<file path="src/rtl/uart_sram_tx_interface_pkg.sv">
// Shared definitions for the UART SRAM transmit path: FSM states, word layout and baud constant.
package uart_sram_tx_interface_pkg;

  localparam int unsigned UART_CLKS_PER_BIT_115200 = 434;
  localparam int unsigned SRAM_ADDR_W              = 18;
  localparam int unsigned SRAM_DATA_W              = 16;

  typedef enum logic [2:0] {
    S_TX_IDLE,
    S_TX_FETCH,
    S_TX_WAIT,
    S_TX_CAPTURE,
    S_TX_SEND_HI,
    S_TX_SEND_LO,
    S_TX_FINISH
  } tx_state_type;

  typedef enum logic [1:0] {
    S_SER_IDLE,
    S_SER_START,
    S_SER_DATA,
    S_SER_STOP
  } tx_ser_state_type;

  // One SRAM word as it goes on the wire: hi byte first.
  typedef struct packed {
    logic [7:0] hi;
    logic [7:0] lo;
  } tx_word_t;

endpackage

</file>
<file path="src/rtl/uart_tx_serializer.sv">
// 8N1 byte serializer; tx_ready_o reasserts on the last stop-bit cycle so frames can abut.
module uart_tx_serializer
  import uart_sram_tx_interface_pkg::*;
#(
  parameter int unsigned CLKS_PER_BIT = UART_CLKS_PER_BIT_115200
) (
  input  logic       CLOCK_50_I,
  input  logic       resetn,
  input  logic       tx_load_i,
  input  logic [7:0] tx_byte_i,
  output logic       tx_ready_o,
  output logic       tx_serial_o
);

  localparam int unsigned CNT_W = $clog2(CLKS_PER_BIT);
  localparam logic [CNT_W-1:0] CNT_LAST = CNT_W'(CLKS_PER_BIT - 1);

  tx_ser_state_type state_q, state_d;
  logic [CNT_W-1:0] cnt_q, cnt_d;
  logic [2:0]       idx_q, idx_d;
  logic [7:0]       shift_q, shift_d;
  logic             tx_q, tx_d;
  logic             ready_q, ready_d;

  always_ff @(posedge CLOCK_50_I or negedge resetn) begin
    if (!resetn) begin
      state_q <= S_SER_IDLE;
      cnt_q   <= '0;
      idx_q   <= '0;
      shift_q <= '0;
      tx_q    <= 1'b1;
      ready_q <= 1'b1;
    end else begin
      state_q <= state_d;
      cnt_q   <= cnt_d;
      idx_q   <= idx_d;
      shift_q <= shift_d;
      tx_q    <= tx_d;
      ready_q <= ready_d;
    end
  end

  always_comb begin
    state_d = state_q;
    cnt_d   = cnt_q;
    idx_d   = idx_q;
    shift_d = shift_q;
    tx_d    = tx_q;
    case (state_q)
      S_SER_IDLE: ;
      S_SER_START: begin
        if (cnt_q == CNT_LAST) begin
          cnt_d   = '0;
          idx_d   = '0;
          tx_d    = shift_q[0];
          shift_d = shift_q >> 1;
          state_d = S_SER_DATA;
        end else begin
          cnt_d = cnt_q + CNT_W'(1);
        end
      end
      S_SER_DATA: begin
        if (cnt_q == CNT_LAST) begin
          cnt_d = '0;
          if (idx_q == 3'd7) begin
            tx_d    = 1'b1;
            state_d = S_SER_STOP;
          end else begin
            idx_d   = idx_q + 3'd1;
            tx_d    = shift_q[0];
            shift_d = shift_q >> 1;
          end
        end else begin
          cnt_d = cnt_q + CNT_W'(1);
        end
      end
      S_SER_STOP: begin
        if (cnt_q == CNT_LAST) begin
          cnt_d   = '0;
          state_d = S_SER_IDLE;
        end else begin
          cnt_d = cnt_q + CNT_W'(1);
        end
      end
      default: state_d = S_SER_IDLE;
    endcase
    // A load overrides the stop-bit exit so the next start bit follows with no gap.
    if (tx_load_i && ready_q) begin
      state_d = S_SER_START;
      cnt_d   = '0;
      tx_d    = 1'b0;
      shift_d = tx_byte_i;
    end
    ready_d = (state_d == S_SER_IDLE) || ((state_d == S_SER_STOP) && (cnt_d == CNT_LAST));
  end

  assign tx_ready_o  = ready_q;
  assign tx_serial_o = tx_q;

endmodule

</file>
<file path="src/rtl/uart_sram_tx_interface.sv">
// Reads a block of SRAM words and streams each as two back-to-back 8N1 frames, high byte first.
module uart_sram_tx_interface
  import uart_sram_tx_interface_pkg::*;
#(
  parameter int unsigned CLKS_PER_BIT = UART_CLKS_PER_BIT_115200
) (
  input  logic                   CLOCK_50_I,
  input  logic                   resetn,
  input  logic                   Start,
  input  logic [SRAM_ADDR_W-1:0] Start_address,
  input  logic [SRAM_ADDR_W-1:0] Word_count,
  output logic [SRAM_ADDR_W-1:0] SRAM_address,
  input  logic [SRAM_DATA_W-1:0] SRAM_read_data,
  output logic                   SRAM_we_n,
  output logic                   UART_TX_O,
  output logic                   Busy,
  output logic                   Done
);

  tx_state_type           state_q, state_d;
  logic [SRAM_ADDR_W-1:0] addr_q, addr_d;
  logic [SRAM_ADDR_W-1:0] remain_q, remain_d;
  tx_word_t               cur_q, cur_d;
  tx_word_t               nxt_q, nxt_d;
  logic                   nxt_valid_q, nxt_valid_d;
  logic [1:0]             pf_cnt_q, pf_cnt_d;
  logic                   busy_q, busy_d;
  logic                   done_q, done_d;
  logic                   tx_load_c;
  logic [7:0]             tx_byte_c;
  logic                   tx_ready;

  uart_tx_serializer #(.CLKS_PER_BIT(CLKS_PER_BIT)) u_ser (
    .CLOCK_50_I  (CLOCK_50_I),
    .resetn      (resetn),
    .tx_load_i   (tx_load_c),
    .tx_byte_i   (tx_byte_c),
    .tx_ready_o  (tx_ready),
    .tx_serial_o (UART_TX_O)
  );

  always_ff @(posedge CLOCK_50_I or negedge resetn) begin
    if (!resetn) begin
      state_q     <= S_TX_IDLE;
      addr_q      <= '0;
      remain_q    <= '0;
      cur_q       <= '0;
      nxt_q       <= '0;
      nxt_valid_q <= 1'b0;
      pf_cnt_q    <= '0;
      busy_q      <= 1'b0;
      done_q      <= 1'b0;
    end else begin
      state_q     <= state_d;
      addr_q      <= addr_d;
      remain_q    <= remain_d;
      cur_q       <= cur_d;
      nxt_q       <= nxt_d;
      nxt_valid_q <= nxt_valid_d;
      pf_cnt_q    <= pf_cnt_d;
      busy_q      <= busy_d;
      done_q      <= done_d;
    end
  end

  always_comb begin
    state_d     = state_q;
    addr_d      = addr_q;
    remain_d    = remain_q;
    cur_d       = cur_q;
    nxt_d       = nxt_q;
    nxt_valid_d = nxt_valid_q;
    pf_cnt_d    = pf_cnt_q;
    busy_d      = busy_q;
    done_d      = 1'b0;
    tx_load_c   = 1'b0;
    tx_byte_c   = cur_q.lo;

    // Prefetch pipeline: address presented at stage 1, data captured at stage 3.
    if (pf_cnt_q != 2'd0) begin
      if (pf_cnt_q == 2'd3) begin
        nxt_d       = tx_word_t'(SRAM_read_data);
        nxt_valid_d = 1'b1;
        remain_d    = remain_q - SRAM_ADDR_W'(1);
        pf_cnt_d    = 2'd0;
      end else begin
        pf_cnt_d = pf_cnt_q + 2'd1;
      end
    end

    case (state_q)
      S_TX_IDLE: begin
        busy_d = Start;
        if (Start) begin
          remain_d = Word_count;
          if (Word_count == '0) begin
            state_d = S_TX_FINISH;
          end else begin
            addr_d  = Start_address;
            state_d = S_TX_FETCH;
          end
        end
      end
      S_TX_FETCH: state_d = S_TX_WAIT;
      S_TX_WAIT:  state_d = S_TX_CAPTURE;
      S_TX_CAPTURE: begin
        cur_d    = tx_word_t'(SRAM_read_data);
        remain_d = remain_q - SRAM_ADDR_W'(1);
        state_d  = S_TX_SEND_HI;
      end
      S_TX_SEND_HI: begin
        tx_byte_c = cur_q.hi;
        if (tx_ready) begin
          tx_load_c = 1'b1;
          state_d   = S_TX_SEND_LO;
          if (remain_q != '0) begin
            addr_d   = addr_q + SRAM_ADDR_W'(1);
            pf_cnt_d = 2'd1;
          end
        end
      end
      S_TX_SEND_LO: begin
        tx_byte_c = cur_q.lo;
        if (tx_ready) begin
          tx_load_c = 1'b1;
          if (nxt_valid_q) begin
            cur_d       = nxt_q;
            nxt_valid_d = 1'b0;
            state_d     = S_TX_SEND_HI;
          end else begin
            state_d = S_TX_FINISH;
          end
        end
      end
      S_TX_FINISH: begin
        if (tx_ready) begin
          done_d  = 1'b1;
          state_d = S_TX_IDLE;
        end
      end
      default: state_d = S_TX_IDLE;
    endcase
  end

  assign SRAM_address = addr_q;
  assign SRAM_we_n    = 1'b1;
  assign Busy         = busy_q;
  assign Done         = done_q;

endmodule

</file>
<file path="config.mk">
export PLATFORM = asap7
export DESIGN_NAME = uart_sram_tx_interface
export DESIGN_NICKNAME = d
export VERILOG_FILES = /design/src/rtl/uart_sram_tx_interface_pkg.sv /design/src/rtl/uart_tx_serializer.sv /design/src/rtl/uart_sram_tx_interface.sv
export SDC_FILE = /design/constraint.sdc
export NUM_CORES = 1
export LEC_CHECK = 0
export BUFFER_PORTS_ARGS = -buffer_cell BUFx4_ASAP7_75t_R
export CORE_MARGIN = 1.2
export CORE_UTILIZATION = 64
export CORNER = BC
export DETAILED_ROUTE_END_ITERATION = 8
export PLACE_DENSITY = 0.88
export SETUP_SLACK_MARGIN = 10.0
export SLEW_MARGIN = 20
export SYNTH_ARGS = -nofsm -noshare
export SYNTH_HDL_FRONTEND = slang
export SYNTH_SLANG_ARGS = --single-unit
</file>
<file path="constraint.sdc">
# times in ps, capacitances in fF
create_clock -name CLOCK_50_I -period 350 [get_ports CLOCK_50_I]
set_clock_uncertainty 20 [all_clocks]
set_input_delay 70 -clock CLOCK_50_I [delete_from_list [all_inputs] [get_ports CLOCK_50_I]]
set_output_delay 70 -clock CLOCK_50_I [all_outputs]
set_load 5 [all_outputs]
</file>
After elaboration in Yosys (flattened, before gate mapping)

Index checks and enable logic that the tools add are counted.

Reduce and logical (&&, ||, !) cells: 21
Add/subtract/negate cells: 5
Equality and inequality tests: 27
Muxes and demuxes: 56

Operators with widths:

| kind                                                | number |
|---|---|
| two-way mux 18 bit                                  | 7 |
| one-hot mux 18 bit (2 select lines)                 | 2 |
| two-way mux 8 bit                                   | 5 |
| two-way mux 16 bit                                  | 2 |
| one-hot mux 16 bit (2 select lines)                 | 1 |
| two-way mux 9 bit                                   | 3 |
| two-way mux 3 bit                                   | 8 |
| two-way mux 2 bit                                   | 11 |
| one-hot mux 3 bit (7 select lines)                  | 1 |
| adder 18 x 1 -> 18 bit (second input constant)      | 1 |
| == test 9 bit (second input constant)               | 2 |
| zero test 18 bit                                    | 1 |
| nonzero test 18 bit                                 | 1 |
| subtractor 18 x 1 -> 18 bit (second input constant) | 1 |
| one-hot mux 8 bit (2 select lines)                  | 1 |
| == test 3 bit (second input constant)               | 4 |
| two-way mux 1 bit                                   | 12 |
| AND reduction 4 bit                                 | 3 |
| != test 2 x 1 -> 1 bit (second input constant)      | 5 |
| != test 2 bit (second input constant)               | 5 |
| adder 9 x 1 -> 9 bit (second input constant)        | 1 |
| == test 2 bit (second input constant)               | 4 |
| nonzero test 2 bit                                  | 4 |
| == test 3 x 2 -> 1 bit (second input constant)      | 2 |
| other kinds (19)                                    | 22 |

Input bits: 55
Output and inout port bits: 22
Logic and storage cells: 126
Bits in registers: 100

Depth between registers and ports, before layout

Gate-level depths: netlist of run 1.

Depth in word-level cells: 8
Depth in mapped cells: 7
Gate-level depth less buffers: 5

By module

From an unflattened synthesis of run 1, not the netlist that was laid out.

Cell total of the unflattened synthesis: 602
Area total of the unflattened synthesis: 88.311 um^2

Modules (own cells, without submodules):

| module                 | area each (um^2) | times used | sequential area each (um^2) | cells each |
|---|---|---|---|---|
| uart_sram_tx_interface | 67.651           | 1          | 28.810                      | 461 |
| uart_tx_serializer     | 20.660           | 1          | 9.098                       | 141 |

Least setup slack after synthesis of run 1

OpenSTA, ideal clock, no wires.

Kind: in2reg
Start point: input port Word_count[11]
End point: register addr_q[0], in the netlist SRAM_address[0]
Path buffers: 1
Setup time: 5.9 ps
Arrival time: 221.1 ps
Slack: 103.0 ps
Stages on the path: 6
Required time: 324.1 ps
Cells stage by stage: OR4x1 -> OR5x1 -> OAI22x1 -> NOR2x1 -> BUFx2 -> OA211x2

Cells in the longest elaborated chain, start to end: 3

Ends and longest elaborated chain:

| element                              | line                         | RTL |
|---|---|---|
| from (decl)                          | uart_sram_tx_interface.sv:11 | `input logic [SRAM_ADDR_W-1:0] Word_count,` |
| zero test 18 bit                     | uart_sram_tx_interface.sv:96 | `if (Word_count == '0) begin` |
| != test 2 bit (no source line)       | -                            |  |
| AND reduction 5 bit (no source line) | -                            |  |
| to (signal assigned)                 | uart_sram_tx_interface.sv:55 | `addr_q <= addr_d;` |
| to (decl)                            | uart_sram_tx_interface.sv:21 | `logic [SRAM_ADDR_W-1:0] addr_q, addr_d;` |

Every way passes these cells.
A chain may end at the register's enable or synchronous reset.

Worst setup path in the final report of run 1

Start point: register state_q[1]
End point: register addr_q[0], in the netlist SRAM_address[0]

Cells in the longest elaborated chain, start to end: 3
Elaborated cells between the ends (all ways): 9

Ends and longest elaborated chain:

| element                                                      | line                         | RTL |
|---|---|---|
| from (decl)                                                  | uart_sram_tx_interface.sv:20 | `tx_state_type state_q, state_d;` |
| from (signal assigned)                                       | uart_sram_tx_interface.sv:54 | `state_q <= state_d;` |
| == test 3 bit / zero test 3 bit (equally long branches)      | uart_sram_tx_interface.sv:91 | `case (state_q)` |
| != test 2 bit (no source line), or another cell as far along | -                            |  |
| AND reduction 5 bit (no source line)                         | -                            |  |

Parallel ways exist; a longest one is shown, timed or not.

==> results.cfg, run 1 <==
[clock_tree]
clk_pin_slew_worst_paths_ps = 22
postCtsSetupBuffers = 0
h-tree-depth = 3
clock-root-buffer = BUFx4
cts_tree = built
clk_path_buf_depth = 2
insertion_delay_ps = 50
clock_sinks = 100
cts_resized = 0
hold_buffers = 0
numCtsBuffers = 9

[route]
firstDrtPassIters = 4
m4_length_um = 200
routedWlPerCell_um = 2.02
vias_per_cell = 7.72
routed_wl_mm = 1.72
wl_m3_um = 878
drtIter0Drc = 219
vias = 6582
wl_m2_um = 578
drc = 0
ant_nets = 0

[place]
place.gp.congestion = 0.554
place_hpwl_mm = 1.26
port_buffers = 75

[final_layout]
final_nets = 821
layout-drive-gt1-share_pct = 26.1
area_growth_pct = 15.6
regArea_sq_um = 37.9
diodes = 0
multi_input_area_sq_um = 44.4
fillers = 636

[pwr]
finalPower_mw = 2.20
total_leakage_power_nw = 50.6
vdd_drop_max_mv = 6.70
powerDensity_mw_per_mm2 = 21600

[worst_setup_path]
start_kind = register
critical_path.endpoint = SRAM_address[0]
crit_chain = NAND2x1 > AO21x1 > OR2x2 > NOR2x1 > OA211x2
worstPathRequired_ps = 376
cpPeakStageDelay_ps = 76
r2r_end = SRAM_address[0]
r2r-start = state_q[1]
cpMaxStageDelayCell = DFFASRHQNx1
critical_path_peak_fanout = 21
arrival_ps = 333
regToRegSetupSlack_ps = 43
cp-end-kind = register
crit_type = register to register
worstRegToRegCells = 5
timing.critical_path.from = state_q[1]

[synthesis]
yosys_warnings = 1
syn_area_sq_um = 87.8
ys_types = 37
yosysSeqAreaShare_pct = 43.2
syn_avg_cell_area_sq_um = 0.143
synthCells = 614
ys_seq_elements = 100

[min_path]
min-delay-path-class = input port to async pin

[floorplan]
die_h_um = 14.1
rows = 42
core_area_sq_um = 132
die_x_um = 14.1
die-area_sq_um = 199
start_util_pct = 66.4
ios = 77

[timing]
final.setup.tns_ps = 0
rsz0062_at_grt = no
post-route-period-util_pct = 87.7
slew_headroom_pct = 43.1
final_hold_viol_count = 0
finalCriticalPeriod_ps = 307
tightestPinTransition_ps = 182
max_freq_mhz = 3260
setup_viol = 0
maxSlewViolCount = 0

[run]
maxCapViolCount = 0

[grt]
grt_usage_pct = 10.8
grt_max_degree = 73
grt_pass1_vias = 5949
grt_pass1_wl_mm = 2.83
grt_remaining_overflow = 0

[run_status]
outcome = finished clean
-- power by group --
group	internal (mW)	switching [mW]	total, mW	leakage, nW
logic	0.530	0.521	1.05	37.8
registers	0.684	0.216	0.900	11.5
clock network	0.112	0.135	0.246	1.31
total	1.33	0.871	2.20	50.6
-- worst min-delay path by stage --
stage / to / depth (start not counted)
after floorplan: Busy / 1
after global placement: Busy / 1
after detailed placement: Busy / 1
after CTS: nxt_q[13] / 2
after global routing: SRAM_address[6] / 1
final: SRAM_address[5] / 1
-- per-layer routing --
| metal | vias up | GRT usage [%] | part of all wire, % |
|---|---|---|---|
| M7 | - | 0 | 0 |
| M6 | 0 | 0 | 0 |
| M5 | 0 | 3.62 | 3.7 |
| M4 | 66 | 2.48 | 12 |
| M3 | 533 | 21.6 | 51 |
| M2 | 3576 | 25.1 | 34 |
| M1 | 2407 | - | - |
-- registers in the layout (all words and copies together) (netlist names) --
| signal | cells |
|---|---|
| Busy | 1 |
| Done | 1 |
| SRAM_address | 18 |
| cur_q | 16 |
| nxt_q | 16 |
| nxt_valid_q | 1 |
| pf_cnt_q | 2 |
| remain_q | 18 |
| state_q | 3 |
| u_ser.cnt_q | 9 |
| u_ser.idx_q | 3 |
| u_ser.shift_q | 8 |
| u_ser.state_q | 2 |
| u_ser.tx_ready_o | 1 |
| u_ser.tx_serial_o | 1 |
-- worst max-delay path: cells and delay by family, from the launching register on --
family	cells	cell delay [ps]
flops	1	76
simple gates	3	144
compound gates	2	60
-- metrics by stage --
step | hold slack [ps] | utilization [%] | worst slack [ps] | instance area [sq um] | cells
finish | 10.4 | 76.8 | 43.0 | 102 | 853
global route | 15.0 | 76.8 | 35.4 | 102 | 853
CTS | 17.0 | 76.8 | 48.2 | 102 | 853
detailed placement | 18.7 | 75.5 | 51.4 | 99.9 | 839
global placement | 18.0 | 75.5 | 56.4 | 99.9 | 839
floorplan | 17.1 | - | 103 | 92.2 | 714
-- cell type report --
class / count / area share, %
multi-input cells: 417 / 43.7
flip-flops and latches: 100 / 37.3
repair buffers: 82 / 8.20
tie cells: 101 / 4.35
well taps: 84 / 2.41
inverters: 55 / 2.37
clock buffers: 13 / 1.55
clock inverters: 1 / 0.0718
-- placed cells by master, fill, tap and decap left out, types with 5 or more instances in the layout --
master / count
AND2x2: 23
AND3x1: 33
AND4x1: 11
AO21x1: 49
AO221x1: 5
AO22x1: 16
AO32x1: 8
AOI211x1: 7
AOI21x1: 18
BUFx3: 6
BUFx4: 84
DFFASRHQNx1: 100
INVx1: 55
NAND2x1: 38
NOR2x1: 31
OA211x2: 27
OA21x2: 17
OAI21x1: 17
OAI22x1: 5
OR2x2: 9
OR3x1: 31
OR4x1: 15
OR5x1: 16
TIEHIx1: 101
XNOR2x2: 17
-- Yosys cell counts (all sizes together) --
cell	n	share of area, %
BUF	41	3.5
OA211	27	3.6
AND5	4	0.53
TIEHI	1	0.050
AO22	16	2.4
AOI21	18	2.4
AO21	49	4.9
OA21	17	2.0
AOI211	7	1.4
AO221	5	0.83
OR2	9	0.90
AO31	2	0.53
AND4	11	1.3
NOR3	1	0.18
OAI22	5	0.83
AO211	2	0.53
OR5	16	2.1
NAND2	38	3.8
OA33	1	0.17
AOI22	4	0.66
NOR2	31	3.1
DFFASRHQN	100	43
OR4	16	1.9
NAND3	2	0.37
XOR2	2	0.37
AND3	33	3.3
XNOR2	17	3.1
AND2	23	2.3
OAI21	17	2.3
AOI221	1	0.23
AO32	8	1.1
INV	55	2.7
OR3	35	3.7
-- cells by family (layout without fill, tap and decap cells) --
logic type                Yosys count  after routing  synth area share (%)
DFF                               100            100                  43.2
buffers and inverters              96            151                  6.23
and+or+nand+nor                   219            219                  23.4
other                               1            101                0.0498
xor gates and xnor gates           19             19                  3.47
AOI/OAI and AO/OA                 179            179                  23.7
Note: power is estimated with default switching activity, not from simulation.
==> run 2: changes to the inputs <==
--- a/config.mk
+++ b/config.mk
@@ -10,6 +10,7 @@
 export CORE_UTILIZATION = 64
 export CORNER = BC
 export DETAILED_ROUTE_END_ITERATION = 8
+export MAX_ROUTING_LAYER = M5
 export PLACE_DENSITY = 0.88
 export SETUP_SLACK_MARGIN = 10.0
 export SLEW_MARGIN = 20
==> results.cfg, run 2 (synthesis gave the netlist of run 1 again) <==
[run_status]
outcome = finished clean

[place]
place_hpwl_mm = 1.24
dp.cells = 839
place.gp.congestion = 0.618
port_buffers = 75

[timing]
max_freq_mhz = 3250
fin_hold_ws_ps = 16.4
maxSlewViolCount = 0
setup_viol = 0
post-route-period-util_pct = 88.0
slew_headroom_pct = 54.5
tightestPinTransition_ps = 146
finalCriticalPeriod_ps = 308
final_hold_viol_count = 0
rsz0062_at_grt = no
final.setup.tns_ps = 0

[clock_tree]
cts_tree = built
clk_pin_slew_worst_paths_ps = 21
numCtsBuffers = 9
hold_buffers = 0
clk_path_buf_depth = 2
clock-root-buffer = BUFx4
clock_sinks = 100
insertion_delay_ps = 51
cts_resized = 0
h-tree-depth = 3
postCtsSetupBuffers = 0

[floorplan]
die_h_um = 14.1
die_x_um = 14.1
ios = 77
rows = 42
core_area_sq_um = 132
start_util_pct = 66.4
die-area_sq_um = 199

[worst_setup_path]
worstPathRequired_ps = 377
crit_type = register to register
arrival_ps = 335
cp-end-kind = register
start_kind = register
critical_path_peak_fanout = 21
cpMaxStageDelayCell = DFFASRHQNx1
cpPeakStageDelay_ps = 75
crit_chain = NAND2x1 > AO21x1 > OR2x2 > NOR2x1 > OA211x2

[route]
vias_per_cell = 7.62
ant_nets = 0
routed_wl_mm = 1.71
routedWlPerCell_um = 2.00
drc = 0
drtIter0Drc = 234
vias = 6519
firstDrtPassIters = 4

[grt]
grt_remaining_overflow = 0
grt_pass1_wl_mm = 2.79
grt_use_m3_pct = 21.4
grt-busiest-layer = M2
m2_usage_pct = 24.8
m4_usage_pct = 2.98
grt_pass1_vias = 5945
grt_max_degree = 73
grt_usage_pct = 14.0

[final_layout]
diodes = 0
instances_no_fill = 855
layout_commonest_cell = TIEHIx1
area_growth_pct = 15.9
final_cell_mix = TIEHIx1 (101), DFFASRHQNx1 (100), BUFx4 (84)
fin_util_pct = 76.9
layout-drive-gt1-share_pct = 26.3
final_nets = 821

[min_path]
min-delay-path-class = input port to register

[run]
maxCapViolCount = 0

[pwr]
total_leakage_power_nw = 50.7
vdd_drop_max_mv = 6.76
finalPower_mw = 2.21
powerDensity_mw_per_mm2 = 21700
## run 2: final timing paths
| path | from | to | slack, ps | depth (start not counted) |
|---|---|---|---|---|
| worst max-delay path | state_q[1] | SRAM_address[0] | 42 | 5 |
| worst min-delay path | SRAM_read_data[6] | nxt_q[6] | 16 | 2 |
| worst max register to register | state_q[1] | SRAM_address[0] | 42 | 5 |
| worst min register to register | Busy | Busy | 18 | 1 |
| max in group asynchronous | resetn | remain_q[6] | 204 | 2 |
| min in group asynchronous | resetn | SRAM_address[7] | 18 | 1 |
## run 2: per-layer routing
layer / vias up / part of all wire, % / wire length (um)
M3: 480 / 51 / 868
M6: 0 / 0 / 0
M7: - / 0 / 0
M5: 0 / 4.1 / 71
M4: 71 / 11 / 192
M1: 2409 / - / -
M2: 3559 / 34 / 581
## run 2: final cells by class
class / count / area (sq um)
multi-input cells: 417 / 44.4
flip-flops and latches: 100 / 37.9
fillers: 660 / 30.5
repair buffers: 82 / 8.33
tie cells: 101 / 4.42
well taps: 84 / 2.45
inverters: 55 / 2.41
clock buffers: 14 / 1.65
clock inverters: 2 / 0.190
## run 2: metrics by stage
| stage | worst slack, ps | area (sq um) |
|---|---|---|
| after floorplan | 103 | 92.2 |
| after global placement | 57.3 | 99.9 |
| after detailed placement | 51.8 | 99.9 |
| after CTS | 48.9 | 102 |
| after global routing | 35.5 | 102 |
| final | 41.9 | 102 |
## run 2: critical path: cells and delay by family, from the launching register on
kind	cells	cell delay, ps
flip-flops	1	75
AO/OA/AOI/OAI	2	61
AND/OR/NAND/NOR	3	144
## run 2: power by group
part           leakage, nW  internal (mW)  switching (mW)  total [mW]
combinational         37.8          0.530           0.518        1.05
clock                 1.45          0.118           0.142       0.260
sequential            11.5          0.683           0.215       0.898
==> run 3: changes to the inputs <==
--- a/config.mk
+++ b/config.mk
@@ -6,12 +6,14 @@
 export NUM_CORES = 1
 export LEC_CHECK = 0
 export BUFFER_PORTS_ARGS = -buffer_cell BUFx4_ASAP7_75t_R
+export CELL_PAD_IN_SITES_DETAIL_PLACEMENT = 2
+export CELL_PAD_IN_SITES_GLOBAL_PLACEMENT = 2
 export CORE_MARGIN = 1.2
-export CORE_UTILIZATION = 64
+export CORE_UTILIZATION = 43
 export CORNER = BC
 export DETAILED_ROUTE_END_ITERATION = 8
 export MAX_ROUTING_LAYER = M5
-export PLACE_DENSITY = 0.88
+export PLACE_DENSITY = 0.87
 export SETUP_SLACK_MARGIN = 10.0
 export SLEW_MARGIN = 20
 export SYNTH_ARGS = -nofsm -noshare
==> results.cfg, run 3 (synthesis gave the netlist of run 1 again) <==
[run_status]
outcome = finished clean

[floorplan]
die-area_sq_um = 279
die_x_um = 16.7
core_area_sq_um = 199
rows = 52
die_h_um = 16.7
start_util_pct = 44.0
ios = 77

[pwr]
powerDensity_mw_per_mm2 = 21600
vdd_drop_max_mv = 4.15
finalPower_mw = 2.21
total_leakage_power_nw = 50.6

[route]
vias = 6466
ant_nets = 0
routedWlPerCell_um = 2.34
routed_wl_mm = 2.05
drc = 0
drtIter0Drc = 186
firstDrtPassIters = 4
vias_per_cell = 7.38

[worst_setup_path]
critPathTopFamily = simple AND/OR/NAND/NOR gates
crit_chain = NAND2x1 > AO21x1 > OR2x2 > NOR2x1 > OA211x2
cp-end-kind = register
critical_path_peak_fanout = 21
worstPathRequired_ps = 377
worstRegToRegCells = 5
regToRegSetupSlack_ps = 40
cp.depth = 5
start_kind = register
crit_type = register to register
cp.buffers_inverters = 0
cpMaxStageDelayCell = DFFASRHQNx1
arrival_ps = 337
cpPeakStageDelay_ps = 75

[final_layout]
final_nets = 822
layout_commonest_cell = TIEHIx1
area_growth_pct = 16.7
fillers = 1332
multi_input_area_sq_um = 44.4
layout-drive-gt1-share_pct = 26.4
diodes = 0
final_cell_mix = TIEHIx1 (101), DFFASRHQNx1 (100), BUFx4 (84)
regArea_sq_um = 37.9

[clock_tree]
cts_resized = 0
clk_pin_slew_worst_paths_ps = 23
postCtsSetupBuffers = 0
hold_buffers = 0
insertion_delay_ps = 51
clock_sinks = 100
clock-root-buffer = BUFx4
h-tree-depth = 3
numCtsBuffers = 9
clk_path_buf_depth = 2
cts_tree = built

[timing]
rsz0062_at_grt = no
tightestPinTransition_ps = 146
post-route-period-util_pct = 88.5
slew_headroom_pct = 54.3
worst_slack_ps = 40.1
finalCriticalPeriod_ps = 310
fin_hold_ws_ps = 10.4
setup_viol = 0
final.setup.tns_ps = 0
final_hold_viol_count = 0
maxSlewViolCount = 0
max_freq_mhz = 3230

[place]
place.gp.congestion = 0.613
port_buffers = 75
place_hpwl_mm = 1.49
pre_cts_slack_ps = 45.9

[grt]
grt_usage_pct = 11.6
grt_max_degree = 65
grt_pass1_vias = 6396
grt_pass1_wl_mm = 3.28
grt_remaining_overflow = 0

[min_path]
min-delay-path-class = input port to async pin

[run]
maxCapViolCount = 0
run 3: changes by cell type in the layout (fill, tap and decap cells not counted):
cell,change
INVx4,+2
BUFx2,-1
CKINVDCx5p33,+1
BUFx12,-1
INVx5,-1
BUFx3,+2
BUFx6f,-1
run 3: layout make-up:
type,instances,area share [%]
sequential,100,37.0
inverter,55,2.35
timing repair buffer,83,8.16
tap,104,2.96
multi-input combinational,417,43.3
tie,101,4.31
clock inverter,4,0.569
clock buffer,12,1.31
run 3: power by group:
part	switching [mW]	internal (mW)	total, mW	leakage [nW]
clock	0.156	0.0994	0.255	1.32
combinational	0.535	0.531	1.07	37.8
sequential	0.210	0.683	0.893	11.5
total	0.901	1.31	2.21	50.6
run 3: routing by layer:
layer / vias up / GRT usage, % / wire, um / share of wire [%]
M7: - / - / 0 / 0
M6: 0 / - / 0 / 0
M5: 0 / 2.77 / 66 / 3.2
M4: 54 / 1.27 / 122 / 6.0
M3: 288 / 18.6 / 1060 / 52
M2: 3713 / 20.8 / 802 / 39
M1: 2411 / - / - / -
run 3: path summary, 6_finish.rpt:
kind                                     from         endpoint
max                                state_q[1]  SRAM_address[0]
min in group CLOCK_50_I    SRAM_read_data[12]        nxt_q[12]
max reg2reg                        state_q[1]  SRAM_address[0]
min reg2reg                              Busy             Busy
max in group asynchronous              resetn      remain_q[7]
min                                    resetn  SRAM_address[6]
run 3: through the flow:
stage	util, %	cells	area [sq um]
floorplan	-	714	92.2
global placement	50.4	860	101
detailed placement	50.4	860	101
CTS	51.4	876	102
global route	51.4	876	102
finish	51.4	876	102
